[config.mk]
export PLATFORM = ihp-sg13g2
export DESIGN_NAME = sync_fifo_flags
export DESIGN_NICKNAME = d
export VERILOG_FILES = /design/src/rtl/sync_fifo_flags.sv
export SDC_FILE = /design/constraint.sdc
export NUM_CORES = 1
export LEC_CHECK = 0
export BUFFER_PORTS_ARGS = -buffer_cell sg13g2_buf_2
export CORE_MARGIN = 35
export CORE_UTILIZATION = 60
export DETAILED_ROUTE_END_ITERATION = 7
export GPL_TIMING_DRIVEN = 0
export PLACE_DENSITY = 0.85
export SLEW_MARGIN = 30
export SYNTH_ARGS = -nofsm -noshare
export SYNTH_HDL_FRONTEND = slang
export SYNTH_SLANG_ARGS = --single-unit
[constraint.sdc]
create_clock -name clk -period 1.3 [get_ports clk]
set_input_delay 0.26 -clock clk [delete_from_list [all_inputs] [get_ports clk]]
set_output_delay 0.26 -clock clk [all_outputs]
set_load 0.005 [all_outputs]
[src/rtl/sync_fifo_flags.sv]
// Single-clock FIFO with occupancy count, almost-full/almost-empty flags and error pulses.
// Define SYNC_FIFO_FWFT_EN for first-word-fall-through output; default is a registered 1-cycle read.
module sync_fifo_flags #(
    parameter int DATA_WIDTH    = 8,
    parameter int DEPTH         = 16,
    parameter int AFULL_THRESH  = 12,
    parameter int AEMPTY_THRESH = 4
) (
    input  logic                    clk,
    input  logic                    rst,
    input  logic                    w_en,
    input  logic [DATA_WIDTH-1:0]   data_in,
    input  logic                    r_en,
    output logic [DATA_WIDTH-1:0]   data_out,
    output logic                    full,
    output logic                    empty,
    output logic                    almost_full,
    output logic                    almost_empty,
    output logic [$clog2(DEPTH):0]  count,
    output logic                    overflow,
    output logic                    underflow
);

    localparam int ADDR_W = $clog2(DEPTH);
    localparam int CNT_W  = ADDR_W + 1;

    logic [DATA_WIDTH-1:0] r_mem [DEPTH];
    logic [ADDR_W:0]       r_w_ptr;
    logic [ADDR_W:0]       r_r_ptr;
    logic [CNT_W-1:0]      r_count;
    logic                  r_overflow;
    logic                  r_underflow;

    logic                  w_full;
    logic                  w_empty;
    logic                  w_wr_acc;
    logic                  w_rd_acc;

    // The extra pointer MSB distinguishes a full FIFO from an empty one at equal addresses.
    assign w_full   = (r_w_ptr[ADDR_W] != r_r_ptr[ADDR_W]) &&
                      (r_w_ptr[ADDR_W-1:0] == r_r_ptr[ADDR_W-1:0]);
    assign w_empty  = (r_w_ptr == r_r_ptr);
    assign w_wr_acc = w_en && !w_full;
    assign w_rd_acc = r_en && !w_empty;

    always_ff @(posedge clk) begin
        if (w_wr_acc) begin
            r_mem[r_w_ptr[ADDR_W-1:0]] <= data_in;
        end
    end

    always_ff @(posedge clk or posedge rst) begin
        if (rst) begin
            r_w_ptr     <= '0;
            r_r_ptr     <= '0;
            r_count     <= '0;
            r_overflow  <= 1'b0;
            r_underflow <= 1'b0;
        end else begin
            if (w_wr_acc) begin
                r_w_ptr <= r_w_ptr + 1'b1;
            end
            if (w_rd_acc) begin
                r_r_ptr <= r_r_ptr + 1'b1;
            end
            case ({w_wr_acc, w_rd_acc})
                2'b10:   r_count <= r_count + CNT_W'(1);
                2'b01:   r_count <= r_count - CNT_W'(1);
                default: r_count <= r_count;
            endcase
            r_overflow  <= w_en && w_full;
            r_underflow <= r_en && w_empty;
        end
    end

`ifdef SYNC_FIFO_FWFT_EN
    // Head word is exposed directly; meaningless while empty.
    assign data_out = r_mem[r_r_ptr[ADDR_W-1:0]];
`else
    logic [DATA_WIDTH-1:0] r_data_out;

    always_ff @(posedge clk or posedge rst) begin
        if (rst) begin
            r_data_out <= '0;
        end else if (w_rd_acc) begin
            r_data_out <= r_mem[r_r_ptr[ADDR_W-1:0]];
        end
    end

    assign data_out = r_data_out;
`endif

    assign full         = w_full;
    assign empty        = w_empty;
    assign count        = r_count;
    assign almost_full  = (r_count >= CNT_W'(AFULL_THRESH));
    assign almost_empty = (r_count <= CNT_W'(AEMPTY_THRESH));
    assign overflow     = r_overflow;
    assign underflow    = r_underflow;

endmodule

; Yosys cells after proc, flatten, opt, wreduce, memory -nomap -nowiden
; Memories as Yosys holds them, arrays and structs flattened. A register that Yosys moved wholly into a read port is not among the register bits.
; Cells that the tools add are included.
[classes]
add_sub_neg = 4
n_lt_le_gt_ge = 2
n_eq_ne = 5
n_mux = 3
n_reduce_logical = 8
[ops]
columns = operator, n
row1 = $add A5 B1 Y5 const B, 3
row2 = $pmux W5 S2, 1
row3 = $eq A5 B5 Y1, 1
row4 = $ge A5 B4 Y1 const B, 1
row5 = $le A5 B3 Y1 const B, 1
row6 = $logic_and A1 B1 Y1, 5
row7 = $sub A5 B1 Y5 const B, 1
row8 = $eq A4 B4 Y1, 1
row9 = $eq A2 B1 Y1 const B, 1
row10 = $eq A2 B2 Y1 const B, 1
row11 = $logic_not A1 Y1, 2
row12 = $mux W1, 2
row13 = $reduce_bool A2 Y1, 1
row14 = $ne A1 B1 Y1, 1
[word_totals]
regBits = 17
ramBits = 128
input_bits = 12
output_inout_bits = 19
mem_count = 1
[memory_table]
columns = name, words, word_bits, rd, rd_ports_with_merged_regs, write_ports, line_no
row1 = r_mem, 16, 8, 1, 1, 1, 27  ; logic [DATA_WIDTH-1:0] r_mem [DEPTH];

; Depth between registers and ports, before layout
; Gate-level depths: netlist (run 1).
[logic_depth]
ltp_word = 6
ltp_mapped = 9
depth_no_buf = 6

; Least setup slack after synthesis (run 1)
; No wires, ideal clock.
[synth_timing]
path_type = register to register
startpoint = register r_r_ptr[0]
endpoint = register r_data_out[0] (netlist: data_out[0]), read port of r_mem
t_arrival_ps = 1078
t_required_ps = 1181
slack_ps = 103
stages_incl_launch_ff = 7
n_path_buf = 2
synth_period_minus_slack_ps = 1197
cell_sequence = dfrbpq_1 -> buf_2 -> buf_4 -> mux4_1 -> a22oi_1 -> a21oi_1 -> a21o_1
[synth_via]
elab_chain_cells = 3
[synth_rtl]
columns = element, line_no
row1 = "start, declared", 29  ; logic [ADDR_W:0] r_r_ptr;
row2 = "start signal, assigned", 64  ; r_r_ptr <= r_r_ptr + 1'b1;
row3 = $eq A5 B5 Y1, 42  ; assign w_empty = (r_w_ptr == r_r_ptr);
row4 = $logic_not A1 Y1, 44  ; assign w_rd_acc = r_en && !w_empty;
row5 = $logic_and A1 B1 Y1, 44
row6 = "end, declared", 80  ; logic [DATA_WIDTH-1:0] r_data_out;
; Several ways; a longest one is shown, not always the timed one.
; A chain may end at the register's enable or synchronous reset.

; Worst setup path in the final report (run 1)
[layout_timing]
startpoint = register r_r_ptr[0]
endpoint = output port full
[layout_via]
elab_chain_cells = 2
[layout_rtl]
columns = element, line_no
row1 = $eq A4 B4 Y1, 41  ; (r_w_ptr[ADDR_W-1:0] == r_r_ptr[ADDR_W-1:0]);
row2 = $logic_and A1 B1 Y1, 40  ; assign w_full = (r_w_ptr[ADDR_W] != r_r_ptr[ADDR_W]) &&
row3 = "end, declared", 15  ; output logic full,
; Every way passes these cells.

==> impl_results.md, run 1 <==
- Endpoints failing setup: 114
- Chip Height: 218.4 um
- Net Sw Frac: 0.2367
- Combinational power share: 0.293
- Metal3 WL: 12.31 mm
- Placed Cells: 685
- Root Driver: buf_8
- Final slew viol count: 0
- Slew @ Worst Pin: 0.3798 ns
- GRT Total Usage: 0.07865
- Synth Register Bits: 153
- Lkg Pwr: 0.4544 uW
- Worst-Skew Late Latency: 0.38 ns
- Crit end category: output port
- Ports: 31
- Clock Power Share: 0.240
- Area of the multi-input gates: 0.005089 sq mm
- Largest net degree at the start of global routing: 17
- Layout net count: 773
- Worst setup path class: reg -> out
- Post-synth top area share: 0.5674
- Diode count: 0
- Vias in the first global route: 5337
- Crit-path max cell delay: 0.23 ns
- Layout Area Growth over Synthesis: 27.28%
- Fraction of layout cells with a size suffix above 1: 0.2023
- # DRC: 0
- Clock buffer depth: 3
- Drt initial violations: 385
- Hold_buf cts: 0
- Die ar.: 0.04769 sq mm
- Tcrit/Tclk final: 1.090
- Max_cap viols: 0
- Fillers: 666
- WL Metal2: 14.49 mm
- Max-fanout violation count: 1
- Syn_area_per_cell: 26.06 sq um
- Buffers & Inverters on Critical Path: 3
- Sw power: 5259 uW
- Fmax: 0.7060 GHz
- Post-Syn Area: 0.01321 sq mm
- Detail Route Antenna Nets: 0
- Final RePlAce weighted congestion: 0.4946
- PortBufs: 21
- Global-route wire length before repair: 42.19 mm
- Internal power: 16960 uW
- Delay-heaviest family, CP: simple AND/OR/NAND/NOR gates
- Synth top area cells: dfrbpq_1 (57%), mux2_1 (18%), mux4_1 (9.5%)
- Wire length on Metal4: 1.910 mm
- Critical path cell sequence: xnor2_1 -> and4_2 -> nand2_2 -> buf_8 -> inv_8 -> buf_8
- Worst EP arrival: 1.16 ns
- PwrDens: 1321 mW/mm^2
- Post-layout min period: 1.416 ns
- Final setup margin: -0.1164 ns
- Warnings, synthesis: 1
- Core box area: 0.02130 sq mm
- Average routed wire per standard cell: 37.48 um
- DR vias: 5102
- H-tree level count: 5
- Register area: 0.007513 sq mm
- Die Width: 218.4 um
- Cts bufs inserted: 49
- Sequential area share after synthesis: 0.5674
- Site Rows: 38
- Maximum vdd drop: 13.69 mV
- Slowest CP cell: and4_2
- Status: finished, violations left
- Cell taking the most area after synthesis: dfrbpq_1
- CP dominant cell by count: buf_8
- Final Non-Filler Cells: 766
- Initial antenna violation count: 0
- Tap Cells: 0
- Starting density of the core: 0.6201
- Hold/Removal Path Class: in -> reg
- Clk sinks: 153
- Vias per cell: 6.661
- Clk slew on worst S/H paths: 0.03 ns
- Critical path launch point type: flip-flop
- Failing checks: max-fanout violations, negative setup slack
- CTS tree: built
- Total wire length: 28.71 mm
- Skew final: 0.01776 ns
- Hold Violations, Final: 0
- Crit Path Max Fanout: 2
- Remaining global-route overflow: 0
- CP Data Required Time: 1.04 ns
- Slew HR: 0.8485
- Reg power frac: 0.467
- Unrepaired setup endpoints after global routing: yes
- Distinct cells, synth: 31
- DP Wirelength: 17.77 mm
- Total Power: 22220 uW
- Cells after Synth: 507
- TritonRoute pass-1 iters: 5
-- path summary, 6_finish.rpt --
kind / startpoint / end / cells past startpoint / slack [ns]
max: r_r_ptr[0] / full / 6 / -0.12
min: data_in[6] / r_mem[7][6] / 2 / 0.17
max reg2reg: r_r_ptr[0] / r_mem[3][3] / 9 / -0.11
min reg2reg: r_mem[6][1] / r_mem[6][1] / 1 / 0.31
max in group asynchronous: rst / r_r_ptr[1] / 6 / 0.10
min in group asynchronous: rst / data_out[2] / 3 / 0.48
-- state kept, by name, indices dropped and copies added, names as in the netlist --
| name | count |
|---|---|
| count | 5 |
| data_out | 8 |
| overflow | 1 |
| r_mem | 128 |
| r_r_ptr | 5 |
| r_w_ptr | 5 |
| underflow | 1 |
-- area by class of cell --
| cell class | instances | area share |
|---|---|---|
| clock buffers | 49 | 0.08946 |
| tie cells | 128 | 0.05525 |
| repair buffers | 87 | 0.06151 |
| clock inverters | 7 | 0.002266 |
| plain buffers | 47 | 0.03993 |
| flip-flops and latches | 153 | 0.4469 |
| inverters | 4 | 0.002050 |
| multi-input cells | 291 | 0.3027 |
-- metrics by stage --
stage	area, sq um	utilization	hold WS, ns	TNS, ns	setup WS (ns)
2_1_floorplan	14130	-	0.2815	0	0.1029
3_3_place_gp	14320	0.6723	0.2956	-2.748	-0.1433
3_5_place_dp	14540	0.6825	0.3019	-66.30	-0.7123
4_1_cts	16690	0.7832	0.1527	-1.569	-0.1474
5_1_grt	16810	0.7892	0.1410	-10.28	-0.1567
6_report	16810	0.7892	0.1713	-6.111	-0.1164
-- per-layer routing --
metal | GRT usage | share of wire | vias to the layer above
Metal3 | 0.1218 | 0.43 | 224
Metal5 | 0 | 0.000035 | -
Metal1 | - | - | 2386
Metal4 | 0.008509 | 0.067 | 2
Metal2 | 0.1922 | 0.50 | 2490
-- cells by family (layout without fill, tap and decap cells) --
family / after synthesis / after routing / synth area share
AO/OA/AOI/OAI: 42 / 42 / 0.03334
XOR/XNOR: 20 / 20 / 0.02198
AND/OR/NAND/NOR: 62 / 62 / 0.04313
other: 1 / 128 / 0.0005494
buffers and inverters: 62 / 194 / 0.05439
multiplexers: 167 / 167 / 0.2792
flip-flops: 153 / 153 / 0.5674
-- placed cells by master, fill, tap and decap left out, drive strengths merged, types with 8 or more instances in the layout --
cell type / instances
nor2: 10
o21ai: 8
mux4: 33
tiehi: 128
inv: 11
nand4: 9
nand2: 15
xnor2: 14
mux2: 134
a21o: 8
a22oi: 14
dfrbpq: 153
buf: 183
a21oi: 12
-- cell usage after synthesis --
cell and count:
or4_1 1, nor2b_1 6, and3_1 1, nand3_1 5, nor4_1 2, nand3b_1 1, nand2_1 14, and2_1 4
nor2_1 10, nand4_1 9, and4_1 3, mux2_1 134, xor2_1 6, buf_2 11, tiehi 1, buf_1 28
dfrbpq_1 153, buf_4 6, inv_1 4, nor3_1 3, nand2_2 1, o21ai_1 8, a21o_1 8, buf_8 13
xnor2_1 14, a22oi_1 14, a21oi_1 11, a21oi_2 1, nand2b_1 1, or2_1 1, mux4_1 33
-- repair_timing --
item,CTS,global route
setup endpoints to repair,153,157
setup buffers,29,14
gates resized for setup,91,32
pin swaps,9,9
hold endpoints to repair,0,0
-- power by group through the flow --
stage | clock (uW) | combinational, uW | sequential, uW
2_1_floorplan | 0 | 4320 | 10000
3_3_place_gp | 0 | 5320 | 10200
3_5_place_dp | 0 | 5620 | 10300
4_1_cts | 5290 | 6200 | 10300
5_1_grt | 5520 | 6840 | 10500
6_report | 5320 | 6510 | 10400
Power figures use the tool's default switching activity.
==> inputs of run 2 (changes only) <==
SKIP_CTS_REPAIR_TIMING = 1   (was not set)
==> impl_results.md, run 2 (same netlist as run 1, synthesis figures left out) <==
- Status: finished, violations left
- Failing checks: max-fanout violations, negative setup slack
- Tcrit/Tclk final: 1.164
- Largest net degree at the start of global routing: 17
- Diode count: 0
- Area of the multi-input gates: 0.005057 sq mm
- Post-layout min period: 1.514 ns
- HP Start: data_in[6]
- Max-fanout violation count: 1
- CTS tree: built
- Worst-Skew Late Latency: 0.37 ns
- Crit end category: output port
- Fin area: 0.01695 sq mm
- Initial antenna violation count: 0
- Register area: 0.007504 sq mm
- Endpoints failing setup: 97
- Slew HR: 0.8670
- Lkg Pwr: 0.4527 uW
- Layout net count: 773
- Most frequent cells in the layout: dfrbpq_1 (148), mux2_1 (134), tiehi (128)
- Die Width: 218.4 um
- Fmax: 0.6606 GHz
- Tap Cells: 0
- Fraction of layout cells with a size suffix above 1: 0.1906
- Chip Height: 218.4 um
- TritonRoute pass-1 iters: 5
- Hold Violations, Final: 0
- Fillers: 655
- Total wire length: 27.81 mm
- CP Data Required Time: 1.04 ns
- Max_cap viols: 0
- Detail Route Antenna Nets: 0
- PortBufs: 21
- Worst EP arrival: 1.25 ns
- Global-route wire length before repair: 38.79 mm
- Vias per cell: 6.565
- Die ar.: 0.04769 sq mm
- Total Power: 22260 uW
- Clk slew on worst S/H paths: 0.03 ns
- Final setup margin: -0.2138 ns
- # DRC: 0
- Cts bufs inserted: 49
- Commonest non-fill, non-tap cell in the layout: dfrbpq_1
- Hold/Removal Path Class: in -> reg
- Critical path startpoint: r_r_ptr[1]
- Drt initial violations: 259
- PwrDens: 1313 mW/mm^2
- Final RePlAce weighted congestion: 0.4946
- Critical path launch point type: flip-flop
- DP Wirelength: 17.77 mm
- GRT Total Usage: 0.07205
- Layout Area Growth over Synthesis: 28.28%
- Vias in the first global route: 5082
- Site Rows: 38
- Slew @ Worst Pin: 0.3334 ns
- Crit Path Max Fanout: 6
- Average routed wire per standard cell: 36.31 um
- Root Driver: buf_8
- Clk sinks: 153
- Starting density of the core: 0.6201
- DR vias: 5029
- Maximum vdd drop: 10.57 mV
- Core box area: 0.02130 sq mm
- Ports: 31
- Clock buffer depth: 3
- Setup TNS: -8.904 ns
- Worst setup path class: reg -> out
- Reg-to-Reg Start: r_r_ptr[1]
- Unrepaired setup endpoints after global routing: yes
- Remaining global-route overflow: 0
- Final slew viol count: 0
- Skew final: 0.01473 ns
- H-tree level count: 5
- Placed Area: 0.01454 sq mm
- Max reg flops: 128
## run 2: cell count changes in the layout (fill, tap and decap cells not counted), moves of 3 or more
cell,change
a21oi_2,-5
dfrbpq_2,-5
buf_2,-4
dfrbpq_1,+5
buf_16,+3
a21oi_1,+5
buf_8,+5
## run 2: metrics by stage
step	instances	utilization	worst slack, ns	hold slack (ns)
2_1_floorplan	634	-	0.1029	0.2815
3_3_place_gp	655	0.6723	-0.1433	0.2956
3_5_place_dp	685	0.6825	-0.7123	0.3019
4_1_cts	741	0.7549	-0.7217	0.1527
5_1_grt	766	0.7954	-0.2696	0.1480
6_report	766	0.7954	-0.2138	0.1731
## run 2: layout make-up
| cell class | count | share of cell area |
|---|---|---|
| buffer | 52 | 0.04700 |
| clock inverter | 7 | 0.002248 |
| inverter | 4 | 0.002034 |
| clock buffer | 49 | 0.08876 |
| tie | 128 | 0.05482 |
| timing repair buffer | 82 | 0.06392 |
| sequential | 153 | 0.4428 |
| multi-input combinational | 291 | 0.2984 |
## run 2: metal layers
metal	global-route usage	wire, um
Metal4	0.004210	1506
Metal3	0.1176	12010
Metal5	0	12
Metal2	0.1721	14290
## run 2: worst paths after layout
check / end / slack, ns / cells after the start
hold reg to reg: r_mem[8][1] / 0.31 / 1
max in group asynchronous: r_r_ptr[1] / 0.10 / 6
min in group asynchronous: data_out[2] / 0.44 / 3
setup / recovery: full / -0.21 / 7
hold / removal: r_mem[7][6] / 0.17 / 2
setup reg to reg: r_mem[0][3] / -0.16 / 10
## run 2: where the power goes
group | internal, uW | switching [uW]
combinational | 3950 | 2620
sequential | 9480 | 896
clock | 3660 | 1640
total | 17100 | 5160
## run 2: worst max-delay path, stage by stage (launching register included)
cell and delay [ns]:
dfrbpq_2 0.21, buf_16 0.08, xnor2_1 0.11, and4_2 0.24, nand2_2 0.08, buf_8 0.09, inv_8 0.02, buf_8 0.06
==> inputs of run 3 (changes only) <==
CORE_UTILIZATION = 62   (was 60)
CTS_BUF_LIST = sg13g2_buf_8   (was not set)
PLACE_DENSITY = 0.88   (was 0.85)
SETUP_SLACK_MARGIN = 0.1   (was not set)
==> impl_results.md, run 3 (same netlist as run 1, synthesis figures left out) <==
- Total Power: 21610 uW
- Drt initial violations: 550
- Worst EP arrival: 1.82 ns
- Critical path launch point type: flip-flop
- Setup TNS: -31.52 ns
- Crit Path Max Fanout: 8
- Final setup margin: -0.3368 ns
- Total wire length: 30.15 mm
- Final slew viol count: 0
- Clock Power Share: 0.199
- PortBufs: 21
- Fmax: 0.6109 GHz
- Reg power frac: 0.480
- Remaining global-route overflow: 0
- Fin area: 0.01667 sq mm
- Crit end category: flip-flop
- H-tree level count: 5
- Metal4 Use GR: 0.001133
- Status: finished, violations left
- Lkg Pwr: 0.4081 uW
- Slowest CP cell: and4_1
- Layout net count: 777
- Clk slew on worst S/H paths: 0.03 ns
- Final RePlAce weighted congestion: 0.4910
- Root Driver: buf_8
- Failing checks: max-fanout violations, negative setup slack
- Die ar.: 0.04664 sq mm
- Clk sinks: 153
- DP Wirelength: 17.76 mm
- CP dominant cell by count: buf_8
- Worst-Skew Late Latency: 0.30 ns
- Vias in the first global route: 5085
- Global-route wire length before repair: 39.02 mm
- Hold/Removal Path Class: in -> reg
- Hold Violations, Final: 0
- Fraction of layout cells with a size suffix above 1: 0.1922
- Commonest non-fill, non-tap cell in the layout: dfrbpq_1
- Initial antenna violation count: 0
- Max-fanout violation count: 1
- CTS tree: built
- TritonRoute pass-1 iters: 4
- Tap Cells: 0
- Maximum vdd drop: 13.52 mV
- Die Width: 216.0 um
- Largest net degree at the start of global routing: 17
- Cts bufs inserted: 49
- GRT Metal3 Usage: 0.1181
- Slew @ Worst Pin: 0.5500 ns
- Pre-CTS setup slack: -0.7903 ns
- GRT Total Usage: 0.07566
- Critical path cell sequence: buf_8 -> buf_16 -> xnor2_1 -> and4_1 -> buf_8 -> buf_16 -> nand2_2 -> buf_8 -> buf_1 -> and4_1 -> buf_8 -> mux2_1
- CP Data Required Time: 1.48 ns
- Max reg flops: 128
- Clock buffer depth: 3
- Slew HR: 0.7807
- Skew final: 0.009028 ns
- Diode count: 0
- Unrepaired setup endpoints after global routing: yes
- Most frequent cells in the layout: dfrbpq_1 (151), mux2_1 (134), tiehi (128)
- DR vias: 5255
- Layout Area Growth over Synthesis: 26.16%
- Endpoints failing setup: 151
- Placed Area: 0.01454 sq mm
- Chip Height: 216.0 um
- Sw power: 5291 uW
- Worst setup path class: reg -> reg
- Detail Route Antenna Nets: 0
- Core box area: 0.02041 sq mm
- Crit-path max cell delay: 0.22 ns
- Average routed wire per standard cell: 39.15 um
- # DRC: 0
- Max_cap viols: 0
- Net Sw Frac: 0.2448
- Tcrit/Tclk final: 1.259
- Grt Metal2 use: 0.1910
- Post-layout min period: 1.637 ns
- GRT busiest layer: Metal2
- PwrDens: 1297 mW/mm^2
- Starting density of the core: 0.6473
- Internal power: 16320 uW
- Site Rows: 37
- Vias per cell: 6.825
- Ports: 31
- Combinational power share: 0.321
==> run 3: metrics by stage <==
step	util	instances	hold WS, ns
floorplan	-	634	0.2815
global placement	0.7018	655	0.2899
detailed placement	0.7125	685	0.2958
CTS	0.7710	741	0.2195
global route	0.8167	770	0.2261
finish	0.8167	770	0.2364
==> run 3: path summary, 6_finish.rpt <==
path,from,endpoint,slack [ns],cells past startpoint
min reg2reg,data_out[7],data_out[7],0.31,1
max in group asynchronous,rst,count[4],0.32,5
max,r_r_ptr[1],r_mem[12][2],-0.34,12
min,data_in[5],r_mem[5][5],0.24,2
max reg2reg,r_r_ptr[1],r_mem[12][2],-0.34,12
min in group asynchronous,rst,data_out[5],0.47,3
==> run 3: power groups by stage <==
stage / clock network, uW / registers, uW / logic, uW
4_1_cts: 4240 / 10300 / 5710
2_1_floorplan: 0 / 10000 / 4320
5_1_grt: 4490 / 10500 / 7280
3_3_place_gp: 0 / 10200 / 5310
6_report: 4300 / 10400 / 6950
3_5_place_dp: 0 / 10300 / 5600
==> run 3: critical path, delay by kind of cell, from the launching register on <==
kind                   cells  cell delay, ns
multiplexers               1            0.18
buffers and inverters      7            0.65
AND/OR/NAND/NOR            3            0.40
XOR/XNOR                   1            0.11
flip-flops                 1            0.18
==> run 3: area by class of cell <==
cell class | count | area (sq um)
inverters | 4 | 34.47
clock buffers | 49 | 1156
tie cells | 128 | 929.0
plain buffers | 58 | 910.8
repair buffers | 80 | 1032
flip-flops and latches | 153 | 7499
multi-input cells | 291 | 5068
fillers | 584 | 3741
clock inverters | 7 | 38.10
==> run 3: layer usage <==
layer   routed length, um  up-vias
Metal4               2405        9
Metal5                 50        -
Metal2              15790     2572
Metal1                  -     2395
Metal3              11900      279
